[config.mk]
export PLATFORM = ihp-sg13g2
export DESIGN_NAME = pattern_tx_101_flat
export DESIGN_NICKNAME = d
export VERILOG_FILES = /design/src/rtl/pattern_tx_101_if.sv /design/src/rtl/pattern_tx_101.sv /design/src/flat_wrapper.sv
export SDC_FILE = /design/constraint.sdc
export NUM_CORES = 1
export LEC_CHECK = 0
export BUFFER_PORTS_ARGS = -buffer_cell sg13g2_buf_2
export CORE_AREA = 18 18 81 84
export DETAILED_ROUTE_END_ITERATION = 12
export DIE_AREA = 0 0 99 102
export GPL_TIMING_DRIVEN = 0
export PLACE_DENSITY = 0.71
export SETUP_SLACK_MARGIN = 0.1
export SKIP_LAST_GASP = 1
export SLEW_MARGIN = 5
export SYNTH_ARGS = -nofsm -noshare
export SYNTH_HDL_FRONTEND = slang
export SYNTH_SLANG_ARGS = --single-unit
export TNS_END_PERCENT = 50
[constraint.sdc]
create_clock -name clk -period 1.7 [get_ports clk]
set_input_delay 0.085 -clock clk [delete_from_list [all_inputs] [get_ports clk]]
set_output_delay 0.085 -clock clk [all_outputs]
set_load 0.01 [all_outputs]
[src/rtl/pattern_tx_101_if.sv]
// pattern_tx_101_if: handshake and serial-stream bundle for pattern_tx_101.
//   start      : frame request from the controlling logic
//   data       : payload word, captured when start is accepted
//   dout       : serial bit stream toward the "101" detector
//   dout_valid : dout carries a preamble, payload or parity bit
//   busy       : a frame (including its gap) is in progress
//   done       : one-cycle pulse on return to IDLE after a frame
// master = controlling logic, slave = transmitter.
interface pattern_tx_101_if #(
  parameter int DATA_W = 8
) ();
  logic              start;
  logic [DATA_W-1:0] data;
  logic              dout;
  logic              dout_valid;
  logic              busy;
  logic              done;

  modport master (
    output start, data,
    input  dout, dout_valid, busy, done
  );

  modport slave (
    input  start, data,
    output dout, dout_valid, busy, done
  );
endinterface

[src/rtl/pattern_tx_101.sv]
// pattern_tx_101: serial frame transmitter feeding the "101" sequence detector.
// On an accepted start it sends a fixed 1,0,1 preamble, then the payload
// MSB-first, then (optionally) an even-parity bit, then GAP_CYCLES zero bits.
// Parameters : DATA_W (1..32) payload width, GAP_CYCLES (0..255) idle bits.
// Ports      : clk, rst (synchronous, active-high), bus (pattern_tx_101_if.slave:
//              start/data in, dout/dout_valid/busy/done out, all registered).
// Macro      : PATTERN_TX_PARITY_EN adds the parity state after the payload.
module pattern_tx_101 #(
  parameter int DATA_W     = 8,
  parameter int GAP_CYCLES = 0
) (
  input logic             clk,
  input logic             rst,
  pattern_tx_101_if.slave bus
);

  localparam int BIT_W = $clog2(DATA_W + 1);
  localparam int GAP_W = (GAP_CYCLES > 0) ? $clog2(GAP_CYCLES + 1) : 1;

  localparam logic [2:0] ST_IDLE = 3'd0;
  localparam logic [2:0] ST_PRE  = 3'd1;
  localparam logic [2:0] ST_PAY  = 3'd2;
  localparam logic [2:0] ST_GAP  = 3'd4;

  localparam logic [BIT_W-1:0] BIT_LAST = BIT_W'(DATA_W - 1);
  localparam logic [GAP_W-1:0] GAP_LAST = GAP_W'((GAP_CYCLES > 0) ? (GAP_CYCLES - 1) : 0);

  // Where a frame goes once its last data-carrying bit has been sent.
  localparam logic [2:0] ST_AFTER_FRAME = (GAP_CYCLES > 0) ? ST_GAP : ST_IDLE;

`ifdef PATTERN_TX_PARITY_EN
  localparam logic [2:0] ST_PAR       = 3'd3;
  localparam logic [2:0] ST_AFTER_PAY = ST_PAR;

  // Even parity: XOR of all payload bits.
  function automatic logic even_parity_f(input logic [DATA_W-1:0] word);
    return ^word;
  endfunction

  logic par_r;
`else
  localparam logic [2:0] ST_AFTER_PAY = ST_AFTER_FRAME;
`endif

  logic [2:0]        state_r;
  logic [DATA_W-1:0] shift_r;
  logic [BIT_W-1:0]  bit_cnt_r;
  logic [1:0]        pre_cnt_r;
  logic [GAP_W-1:0]  gap_cnt_r;
  logic              dout_r;
  logic              dout_valid_r;
  logic              busy_r;
  logic              done_r;

  // Outputs are computed from the state held before the edge, so every output
  // lags the FSM by one cycle; done is the first IDLE cycle after busy.
  // Frame FSM, counters, shift register and registered outputs.
  always_ff @(posedge clk) begin
    if (rst) begin
      state_r      <= ST_IDLE;
      shift_r      <= '0;
      bit_cnt_r    <= '0;
      pre_cnt_r    <= 2'd0;
      gap_cnt_r    <= '0;
      dout_r       <= 1'b0;
      dout_valid_r <= 1'b0;
      busy_r       <= 1'b0;
      done_r       <= 1'b0;
`ifdef PATTERN_TX_PARITY_EN
      par_r        <= 1'b0;
`endif
    end else begin
      dout_r       <= 1'b0;
      dout_valid_r <= 1'b0;
      busy_r       <= 1'b0;
      done_r       <= 1'b0;
      case (state_r)
        ST_IDLE: begin
          // busy_r still high means the previous cycle was the last frame bit.
          done_r <= busy_r;
          if (bus.start) begin
            shift_r   <= bus.data;
            bit_cnt_r <= '0;
            pre_cnt_r <= 2'd0;
            gap_cnt_r <= '0;
`ifdef PATTERN_TX_PARITY_EN
            par_r     <= even_parity_f(bus.data);
`endif
            state_r   <= ST_PRE;
          end else begin
            state_r   <= ST_IDLE;
          end
        end
        ST_PRE: begin
          // Preamble 1,0,1 is simply the inverted LSB of the 0,1,2 counter.
          dout_r       <= ~pre_cnt_r[0];
          dout_valid_r <= 1'b1;
          busy_r       <= 1'b1;
          if (pre_cnt_r == 2'd2) begin
            state_r <= ST_PAY;
          end else begin
            pre_cnt_r <= pre_cnt_r + 2'd1;
          end
        end
        ST_PAY: begin
          dout_r       <= shift_r[DATA_W-1];
          dout_valid_r <= 1'b1;
          busy_r       <= 1'b1;
          shift_r      <= shift_r << 1;
          if (bit_cnt_r == BIT_LAST) begin
            state_r <= ST_AFTER_PAY;
          end else begin
            bit_cnt_r <= bit_cnt_r + BIT_W'(1);
          end
        end
`ifdef PATTERN_TX_PARITY_EN
        ST_PAR: begin
          dout_r       <= par_r;
          dout_valid_r <= 1'b1;
          busy_r       <= 1'b1;
          state_r      <= ST_AFTER_FRAME;
        end
`endif
        ST_GAP: begin
          busy_r <= 1'b1;
          if (gap_cnt_r == GAP_LAST) begin
            state_r <= ST_IDLE;
          end else begin
            gap_cnt_r <= gap_cnt_r + GAP_W'(1);
          end
        end
        default: begin
          state_r <= ST_IDLE;
        end
      endcase
    end
  end

  assign bus.dout       = dout_r;
  assign bus.dout_valid = dout_valid_r;
  assign bus.busy       = busy_r;
  assign bus.done       = done_r;

endmodule

[src/flat_wrapper.sv]
// flat-port wrapper written by rule: the top's interface ports become plain ports
module pattern_tx_101_flat 
#(
  parameter int DATA_W     = 8,
  parameter int GAP_CYCLES = 0
)
  (clk, rst, bus_start, bus_data, bus_dout, bus_dout_valid, bus_busy, bus_done);
  pattern_tx_101_if #(.DATA_W(DATA_W)) bus_i ();
  input logic clk;
  input logic rst;
  input wire logic [$bits(bus_i.start)-1:0] bus_start;
  input wire logic [$bits(bus_i.data)-1:0] bus_data;
  output wire logic [$bits(bus_i.dout)-1:0] bus_dout;
  output wire logic [$bits(bus_i.dout_valid)-1:0] bus_dout_valid;
  output wire logic [$bits(bus_i.busy)-1:0] bus_busy;
  output wire logic [$bits(bus_i.done)-1:0] bus_done;
  assign bus_i.start = bus_start;
  assign bus_i.data = bus_data;
  assign bus_dout = bus_i.dout;
  assign bus_dout_valid = bus_i.dout_valid;
  assign bus_busy = bus_i.busy;
  assign bus_done = bus_i.done;
  pattern_tx_101 #(.DATA_W(DATA_W), .GAP_CYCLES(GAP_CYCLES)) u_core (.clk(clk), .rst(rst), .bus(bus_i));
endmodule
==> flow_metrics.py, run 1 <==
metrics = {
    "yosys": {
        "syn_inst": 112,
        "synth_cell_types": 29,
        "netlist_area_um2": 1930,
        "synth_xor_area_share_pct": 0.753,
        "synthSimpleGateAreaFrac_pct": 18.4,
        "postSynthAreaPerCell_um2": 17.2,
        "synthTopCellsByArea": "dfrbpq_1 48%, buf_8 6.1%, mux2_1 5.6%, a221oi_1 5.3%, o21ai_1 4.7%",
        "yosysTopAreaCell": "dfrbpq_1",
        "ys_seq_area_share_pct": 48.3,
        "yosys_register_bits": 19,
        "synth_comb_area_leader": "simple AND/OR/NAND/NOR gates",
        "synth_compound_area_share_pct": 16.2,
        "yosysMostFrequentCell": "dfrbpq_1",
        "yosys-mux-area-fraction_pct": 5.64,
        "synth_common_cells": "19 x dfrbpq_1, 10 x o21ai_1, 9 x inv_1, 8 x a21oi_1, 8 x nor2_1",
        "synth_ff_type": "dfrbpq_1",
        "synth_top_area_share_pct": 48.3,
        "yosysWarningCount": 1,
    },
    "sta": {
        "worst_slew_pin_slew_ns": 0.219,
        "fanout_violations": 0,
        "fin_crit_ns": 1.07,
        "max_slew_margin_pct": 91.3,
        "finalSetupTns_ns": 0,
        "finalCritPeriodShare_pct": 62.8,
        "drv_slew": 0,
        "hold_viol": 0,
        "skew_ns": 0.00878,
        "max_freq_mhz": 937,
        "rsz0062_at_grt": "false",
        "setup_viol_count_final": 0,
    },
    "placed_design": {
        "placed_cell_area_um2": 2240,
        "gp_congestion": 0.449,
        "numPortBuffers": 14,
        "hpwl_mm": 2.74,
    },
    "cts": {
        "postCtsSetupBuffers": 0,
        "clk_pin_slew_ns": 0.06,
        "clk_latency_ns": 0.20,
        "tritoncts": "built",
        "cts_resized": 0,
        "cts-root-buf": "buf_2",
        "numClockSinks": 19,
        "numCtsBuffers": 5,
        "htree_levels": 2,
        "hold_buffers": 0,
        "cts_buffer_depth": 2,
    },
    "status": {
        "status": "completed",
    },
    "power": {
        "peakVddDrop_mv": 3.44,
        "pwr_density_cell_nw_per_um2": 386,
        "p_leak_nw": 120,
    },
    "floorplanning": {
        "die_h_um": 102,
        "dieArea_um2": 10100,
        "taps": 0,
        "start_util_pct": 48.1,
        "core_um2": 4010,
        "die_w_um": 99,
        "io_pins": 15,
        "rows": 17,
    },
    "setup_path": {
        "end_kind": "register",
        "worstPathRequired_ns": 1.75,
        "startpoint_type": "register",
        "reg2reg_from": "u_core.state_r[1]$_SDFFE_PP0P_",
        "path_max_fanout": 8,
        "arrival_ns": 1.11,
        "reg2reg_depth": 5,
        "rrSetupSlack_ns": 0.63,
        "timing.rr.end": "u_core.shift_r[5]$_SDFFE_PP0P_",
        "worstSetupPathType": "register to register",
    },
    "cells_and_area": {
        "area_delta_synth_final_pct": 18.6,
        "n_antenna_cell": 0,
        "fin_nets": 169,
        "layout-drive-gt1-share_pct": 18.5,
        "fin_area_um2": 2290,
    },
    "min_path": {
        "hold_path_end": "u_core.state_r[0]$_SDFFE_PP0P_",
        "hold_start": "rst",
        "hold_class": "input pin to register",
        "min_path_cells": 2,
    },
    "global_route": {
        "metal4_usage_pct": 0,
        "grt_busiest_layer": "Metal2",
        "grt_pass1_vias": 887,
        "grt_usage_pct": 5.47,
        "grt.overflow.total": 0,
        "grt_pass1_wl_mm": 5.90,
        "grt_start_max_net_pins": 9,
        "grt.metal3_usage_pct": 7.95,
        "grt_util_metal2_pct": 14.6,
        "antenna_found_initial": 0,
    },
    "route": {
        "drt-initial-drc-count": 69,
        "drcViolationCount": 0,
        "drt-wirelength-per-cell_um": 22.4,
        "ant_nets": 0,
        "vias": 878,
        "drt-total-wl_mm": 3.52,
        "firstDrtPassIters": 4,
        "via_per_inst": 5.59,
    },
    "flow_run": {
        "maxCapViolCount": 0,
    },
}
## worst max-delay path: stages, from the launching register on
cell and delay [ns]:
dfrbpq_1 0.24, buf_8 0.10, buf_1 0.17, or2_2 0.16, nand2_2 0.07, a221oi_1 0.18
## worst max-delay path by stage
stage                                             endpoint  slack [ns]                           start
after detailed placement    u_core.shift_r[5]$_SDFFE_PP0P_        0.66  u_core.state_r[1]$_SDFFE_PP0P_
after CTS                   u_core.shift_r[5]$_SDFFE_PP0P_        0.64  u_core.state_r[1]$_SDFFE_PP0P_
after global routing      u_core.bit_cnt_r[2]$_SDFFE_PP0P_        0.55  u_core.state_r[0]$_SDFFE_PP0P_
after floorplan           u_core.bit_cnt_r[1]$_SDFFE_PP0P_        0.95  u_core.state_r[1]$_SDFFE_PP0P_
final                       u_core.shift_r[5]$_SDFFE_PP0P_        0.63  u_core.state_r[1]$_SDFFE_PP0P_
after global placement      u_core.state_r[1]$_SDFFE_PP0P_        0.88  u_core.state_r[0]$_SDFFE_PP0P_
## power breakdown
part           internal [W]  switching (W)  total (W)
sequential         0.000628     0.00000878   0.000637
combinational     0.0000429      0.0000474  0.0000903
clock             0.0000602      0.0000960   0.000156
## flip-flops by register name, summed over array words and instances, names as in the netlist
| register | count |
|---|---|
| u_core.shift_r | 8 |
| u_core.bus.done | 1 |
| u_core.pre_cnt_r | 2 |
| u_core.bit_cnt_r | 4 |
| u_core.bus.busy | 1 |
| u_core.bus.dout | 1 |
| u_core.state_r | 2 |
## cell families after synthesis
| logic type | after synthesis |
|---|---|
| and+or+nand+nor | 38 |
| AOI/OAI and AO/OA | 29 |
| DFF | 19 |
| buffers and inverters | 18 |
| muxes | 6 |
| xor gates and xnor gates | 1 |
| other | 1 |
## stage by stage
step / setup slack [ns] / hold WS [ns] / utilization, % / total power, W / instances
4_1_cts: 0.636 / 0.0474 / 57.1 / 0.000887 / 157
6_report: 0.633 / 0.0477 / 57.1 / 0.000884 / 157
2_1_floorplan: 0.952 / 0.146 / - / 0.000705 / 130
3_3_place_gp: 0.880 / 0.247 / 54.5 / 0.000728 / 144
5_1_grt: 0.548 / 0.0300 / 57.1 / 0.000921 / 157
3_5_place_dp: 0.661 / 0.252 / 55.8 / 0.000736 / 151
## layout make-up
type / instances / area [µm²]
fill: 218 / 1720
sequential: 19 / 931
multi-input combinational: 74 / 791
timing repair buffer: 21 / 178
tie: 19 / 138
buffer: 7 / 132
inverter: 11 / 67.1
clock buffer: 5 / 45.4
clock inverter: 1 / 5.44
## cell usage in the layout (no fill, tap or decap), types with 2 or more instances in the layout
master | Yosys | final
inv_1 | 9 | 10
buf_1 | 2 | 9
a21o_1 | 2 | 2
or2_1 | 2 | 2
and4_1 | 3 | 3
a221oi_1 | 7 | 7
nor3_1 | 3 | 3
buf_2 | 0 | 19
tiehi | 1 | 19
buf_8 | 5 | 5
mux2_1 | 6 | 6
a21oi_1 | 8 | 8
nand2b_1 | 5 | 5
and2_1 | 3 | 3
dfrbpq_1 | 19 | 19
o21ai_1 | 10 | 10
nor2b_1 | 4 | 4
a22oi_1 | 2 | 2
nand2_1 | 3 | 3
nor2_1 | 8 | 8
## layer usage
metal / routed length, µm / vias to the layer above
Metal1: - / 478
Metal2: 2040 / 383
Metal3: 1430 / 17
Metal4: 50 / 0
Metal5: 0 / -
No activity file was read; power rests on OpenSTA's default activity.
==> run 2, diff against run 1 <==
Settings changed: ABC_AREA set to 1, PLACE_DENSITY 0.71 to unset.
Clock period 1.7 ns to 1 ns, I/O delays scaled along.
==> run 2 against run 1 <==
Net effect: die area stayed put; non-clock buffer count is 2 higher; clock skew is 0.00097 ns higher; utilization down 4.1 points; synthesized area down 14%; sequential share of layout area up 3.3 points; setup slack lost 0.50 ns; global-route usage down 0.53 points; sequential power increased by 70%; first-iteration DRC count decreased by 10%; via count fell by 9.9%; critical path depth rose by 1; critical endpoint is now u_core.bus.dout$_SDFF_PP0_; largest cell class unchanged.
==> flow_metrics.py, run 2 <==
metrics = {
    "status": {
        "status": "completed",
    },
    "floorplanning": {
        "die_h_um": 102,
        "die_w_um": 99,
        "dieArea_um2": 10100,
        "start_util_pct": 41.5,
        "io_pins": 15,
        "rows": 17,
        "core_um2": 4010,
        "taps": 0,
    },
    "cts": {
        "cts-root-buf": "buf_2",
        "clk_latency_ns": 0.19,
        "numClockSinks": 19,
        "htree_levels": 2,
        "cts_buffer_depth": 2,
        "clk_pin_slew_ns": 0.06,
        "numCtsBuffers": 5,
        "tritoncts": "built",
    },
    "min_path": {
        "hold_start": "bus_data[1]",
        "min_path_cells": 3,
        "hold_class": "input pin to register",
    },
    "yosys": {
        "syn_inst": 103,
        "synth_ff_type": "dfrbpq_1",
        "synth_common_cells": "19 x dfrbpq_1, 16 x a21oi_1, 13 x nand2_1, 10 x inv_1, 8 x nand3_1",
        "postSynthAreaPerCell_um2": 16.2,
        "synthTopCellsByArea": "dfrbpq_1 56%, a21oi_1 8.7%, nand2_1 5.7%, nand3_1 4.4%, inv_1 3.3%",
        "yosysMostFrequentCell": "dfrbpq_1",
        "netlist_area_um2": 1670,
        "ys_seq_area_share_pct": 55.9,
        "yosysTopAreaCell": "dfrbpq_1",
        "yosysWarningCount": 1,
        "synth_cell_types": 19,
        "yosys_register_bits": 19,
        "synth_top_area_share_pct": 55.9,
    },
    "power": {
        "peakVddDrop_mv": 3.91,
        "pwr_density_cell_nw_per_um2": 691,
        "p_leak_nw": 126,
    },
    "setup_path": {
        "end_kind": "register",
        "worstPathRequired_ns": 1.04,
        "reg2reg_depth": 6,
        "critical_path.startpoint": "u_core.state_r[1]$_SDFFE_PP0P_",
        "startpoint_type": "register",
        "arrival_ns": 0.91,
        "worstSetupPathType": "register to register",
        "path_max_fanout": 8,
        "reg2reg_from": "u_core.state_r[1]$_SDFFE_PP0P_",
    },
    "route": {
        "drcViolationCount": 0,
        "drt-initial-drc-count": 62,
        "vias": 791,
        "firstDrtPassIters": 4,
        "drt-total-wl_mm": 3.03,
        "ant_nets": 0,
        "drt-wirelength-per-cell_um": 19.9,
        "via_per_inst": 5.20,
    },
    "sta": {
        "finalSetupTns_ns": 0,
        "fin_crit_ns": 0.864,
        "setup_viol_count_final": 0,
        "hold_viol": 0,
        "drv_slew": 0,
        "fanout_violations": 0,
        "rsz0062_at_grt": "true",
        "max_freq_mhz": 1160,
        "finalCritPeriodShare_pct": 86.4,
        "skew_ns": 0.00975,
        "worst_slew_pin_slew_ns": 0.177,
        "max_slew_margin_pct": 93.0,
    },
    "cells_and_area": {
        "final_cells": 152,
        "layout_commonest_cell": "buf_2",
        "layout-drive-gt1-share_pct": 25.7,
        "n_antenna_cell": 0,
        "fill_cells": 237,
        "reg_top3": "u_core.shift_r: 8 flops, u_core.bit_cnt_r: 4 flops",
        "fin_nets": 164,
        "largest_reg_flops": 8,
        "top_register": "u_core.shift_r",
        "mostFrequentLayoutCells": "21 x buf_2, 19 x tiehi, 17 x dfrbpq_1",
        "area_delta_synth_final_pct": 27.5,
    },
    "placed_design": {
        "hpwl_mm": 2.28,
        "dp_cells": 139,
        "numPortBuffers": 13,
        "gp_congestion": 0.464,
    },
    "global_route": {
        "grt_usage_pct": 4.93,
        "antenna_found_initial": 0,
        "grt_pass1_wl_mm": 5.20,
        "grt_start_max_net_pins": 9,
        "grt_pass1_vias": 851,
        "grt.overflow.total": 0,
    },
    "flow_run": {
        "maxCapViolCount": 0,
    },
}
-- run 2: cell types whose count changed in the layout (fill, tap and decap cells not counted), moves of 4 or more --
cell	change
nand2_1	+10
buf_8	-4
o21ai_1	-4
a221oi_1	-6
nor2_1	-4
nand3_1	+7
a21oi_1	+6
a21oi_2	+5
mux2_1	-6
-- run 2: per-layer routing --
metal   routed length [µm]  track usage [%]
Metal5                   0                0
Metal4                 129            0.235
Metal3                1300             7.36
Metal2                1610             12.7
-- run 2: area by class of cell --
cell class	count	area (µm²)	share of cell area (%)
clock inverters	1	5.44	0.256
multi-input cells	65	610	28.7
tie cells	19	138	6.50
plain buffers	5	41.7	1.97
repair buffers	25	261	12.3
inverters	13	87.1	4.10
flip-flops and latches	19	934	44.0
clock buffers	5	45.4	2.14
-- run 2: where the power goes --
group          internal [W]  switching [W]  total, W
sequential          0.00106      0.0000136   0.00108
clock              0.000102       0.000161  0.000263
combinational     0.0000551      0.0000707  0.000126
total               0.00122       0.000245   0.00147
-- run 2: timing repair --
item                                   CTS  global route
setup endpoints to repair               13            16
setup buffers                            0             5
endpoints found under the hold margin    1             0
hold buffers                             2             0
resized for setup                        5             6
pin swaps                                1             2
-- run 2: kinds of logic (layout without fill, tap and decap cells) --
logic type	Yosys count	after routing	synth area share, %
buf+inv	18	49	7.74
simple gates	34	34	17.2
other cells	1	19	0.436
compound gates	31	31	18.7
flops	19	19	55.9
-- run 2: worst max-delay path, cell delays in order (launching register included) --
cell and delay [ns]:
dfrbpq_2 0.21, inv_4 0.04, nor2_2 0.05, buf_2 0.10, buf_4 0.12, nand2_1 0.06, a221oi_1 0.14
-- run 2: final timing paths --
path | to | slack (ns)
worst max-delay path | u_core.bus.dout$_SDFF_PP0_ | 0.14
worst min-delay path | u_core.shift_r[1]$_SDFFE_PP0P_ | 0.04
worst max register to register | u_core.bus.dout$_SDFF_PP0_ | 0.14
worst min register to register | u_core.bus.done$_SDFF_PP0_ | 0.31
-- run 2: per-stage QoR --
stage | hold WS, ns | util [%] | cell area (µm²) | worst slack (ns) | total power [W]
3_5_place_dp | 0.207 | 48.6 | 1950 | 0.0258 | 0.00120
3_3_place_gp | 0.233 | 47.7 | 1910 | 0.123 | 0.00119
2_1_floorplan | 0.163 | - | 1800 | 0.248 | 0.00116
6_report | 0.0393 | 52.9 | 2120 | 0.136 | 0.00147
4_1_cts | 0.0335 | 51.0 | 2050 | 0.0984 | 0.00146
5_1_grt | 0.00715 | 52.9 | 2120 | 0.0299 | 0.00154
==> run 3, diff against run 2 <==
Settings changed: BUFFER_PORTS_ARGS -buffer_cell sg13g2_buf_2 to unset, DONT_BUFFER_PORTS set to 1.
==> run 3 against run 2 <==
Net effect: hold slack got worse by 0.018 ns; sequential power barely moved; power rose by 0.34%; via count rose by 0.76%; largest cell class unchanged; sequential share of layout area rose by 0.48 points; register-to-register slack got worse by 0.04 ns.
==> flow_metrics.py, run 3 (synthesis results as in run 2) <==
metrics = {
    "power": {
        "pwr_density_cell_nw_per_um2": 698,
        "p_total_w": 0.00147,
        "peakVddDrop_mv": 5.29,
        "p_leak_nw": 124,
    },
    "setup_path": {
        "worstPathRequired_ns": 1.07,
        "end_kind": "register",
        "path_max_fanout": 3,
        "reg2reg_depth": 6,
        "timing.rr.end": "u_core.shift_r[4]$_SDFFE_PP0P_",
        "rrSetupSlack_ns": 0.09,
        "reg2reg_from": "u_core.state_r[1]$_SDFFE_PP0P_",
        "startpoint_type": "register",
        "worstSetupPathType": "register to register",
        "arrival_ns": 0.98,
    },
    "floorplanning": {
        "dieArea_um2": 10100,
        "core_um2": 4010,
        "die_w_um": 99,
        "io_pins": 15,
        "die_h_um": 102,
        "start_util_pct": 41.5,
        "taps": 0,
        "rows": 17,
    },
    "sta": {
        "skew_ns": 0.00956,
        "holdWs_ns": 0.0211,
        "fanout_violations": 0,
        "worst_slew_pin_slew_ns": 0.183,
        "finalSetupTns_ns": 0,
        "drv_slew": 0,
        "hold_viol": 0,
        "fin_crit_ns": 0.906,
        "setup_viol_count_final": 0,
        "fin_ws_ns": 0.0939,
        "max_freq_mhz": 1100,
        "finalCritPeriodShare_pct": 90.6,
        "rsz0062_at_grt": "true",
        "max_slew_margin_pct": 92.7,
    },
    "route": {
        "vias": 797,
        "drt-wirelength-per-cell_um": 20.2,
        "wl_metal3_mm": 1.28,
        "wl_metal2_mm": 1.63,
        "via_per_inst": 5.46,
        "drt-total-wl_mm": 2.94,
        "metal4_wirelength_um": 37,
        "drt-initial-drc-count": 44,
        "drcViolationCount": 0,
        "firstDrtPassIters": 4,
        "ant_nets": 0,
    },
    "flow_run": {
        "maxCapViolCount": 0,
    },
    "global_route": {
        "grt_start_max_net_pins": 9,
        "grt_pass1_wl_mm": 4.85,
        "grt_usage_pct": 4.51,
        "grt.overflow.total": 0,
        "grt_pass1_vias": 806,
        "antenna_found_initial": 0,
    },
    "cts": {
        "tritoncts": "built",
        "numClockSinks": 19,
        "clk_pin_slew_ns": 0.06,
        "cts-root-buf": "buf_2",
        "clk_latency_ns": 0.20,
        "cts_buffer_depth": 2,
        "numCtsBuffers": 5,
        "htree_levels": 2,
    },
    "cells_and_area": {
        "n_antenna_cell": 0,
        "top_register": "u_core.shift_r",
        "mostFrequentLayoutCells": "19 x tiehi, 15 x a21oi_1, 15 x dfrbpq_1",
        "layout-drive-gt1-share_pct": 20.5,
        "layout_commonest_cell": "tiehi",
        "largest_reg_flops": 8,
        "fin_nets": 158,
        "area_delta_synth_final_pct": 26.6,
        "reg_top3": "u_core.shift_r: 8 flops, u_core.bit_cnt_r: 4 flops",
    },
    "placed_design": {
        "numPortBuffers": 0,
        "dpl_worst_slack_ns": 0.0108,
        "hpwl_mm": 2.16,
        "gp_congestion": 0.485,
    },
    "status": {
        "status": "completed",
    },
    "min_path": {
        "hold_class": "input pin to register",
        "min_path_cells": 2,
        "hold_path_end": "u_core.shift_r[4]$_SDFFE_PP0P_",
        "hold_start": "bus_data[4]",
    },
}
-- run 3: area by class of cell --
type	instances	area (µm²)
inverter	13	87.1
buffer	5	41.7
clock buffer	5	45.4
multi-input combinational	65	611
fill	248	1900
tie	19	138
sequential	19	938
timing repair buffer	19	241
clock inverter	1	5.44
-- run 3: through the flow --
step / instances / utilization (%) / area [µm²]
after floorplan: 121 / - / 1800
after global placement: 121 / 44.8 / 1800
after detailed placement: 126 / 45.7 / 1830
after CTS: 138 / 49.6 / 1990
after global routing: 146 / 52.6 / 2110
final: 146 / 52.6 / 2110
-- run 3: how the worst max path moves through the flow --
stage | startpoint | end | depth (start not counted)
final | u_core.state_r[1]$_SDFFE_PP0P_ | u_core.shift_r[4]$_SDFFE_PP0P_ | 6
after detailed placement | u_core.state_r[1]$_SDFFE_PP0P_ | u_core.bus.dout$_SDFF_PP0_ | 6
after floorplan | u_core.state_r[0]$_SDFFE_PP0P_ | u_core.pre_cnt_r[0]$_SDFFE_PP0P_ | 5
after global routing | u_core.state_r[1]$_SDFFE_PP0P_ | u_core.shift_r[4]$_SDFFE_PP0P_ | 6
after CTS | u_core.state_r[1]$_SDFFE_PP0P_ | u_core.shift_r[7]$_SDFFE_PP0P_ | 6
after global placement | u_core.state_r[0]$_SDFFE_PP0P_ | u_core.pre_cnt_r[0]$_SDFFE_PP0P_ | 5
-- run 3: repair_timing --
action	CTS	global route
endpoints found under the setup margin	12	15
setup buffers	1	8
resized for setup	6	11
cloned	0	0
hold buffers	5	0
hold endpoints to repair	5	0
pin swaps	1	5
-- run 3: power breakdown --
group	internal, W	switching (W)	total [W]
logic	0.0000545	0.0000678	0.000122
clock network	0.000102	0.000167	0.000269
registers	0.00106	0.0000158	0.00108
total	0.00122	0.000250	0.00147
-- run 3: worst max-delay path: stages (launching register included) --
cell	delay, ns
dfrbpq_2	0.21
o21ai_1	0.17
buf_2	0.14
buf_1	0.07
buf_2	0.08
nand2_2	0.05
a21oi_1	0.06
-- run 3: routing by layer --
| metal | track usage, % | vias to the layer above | part of all wire (%) |
|---|---|---|---|
| Metal4 | 0 | 0 | 1.3 |
| Metal3 | 7.10 | 13 | 43 |
| Metal5 | 0 | - | 0 |
| Metal2 | 11.3 | 355 | 55 |
| Metal1 | - | 429 | - |
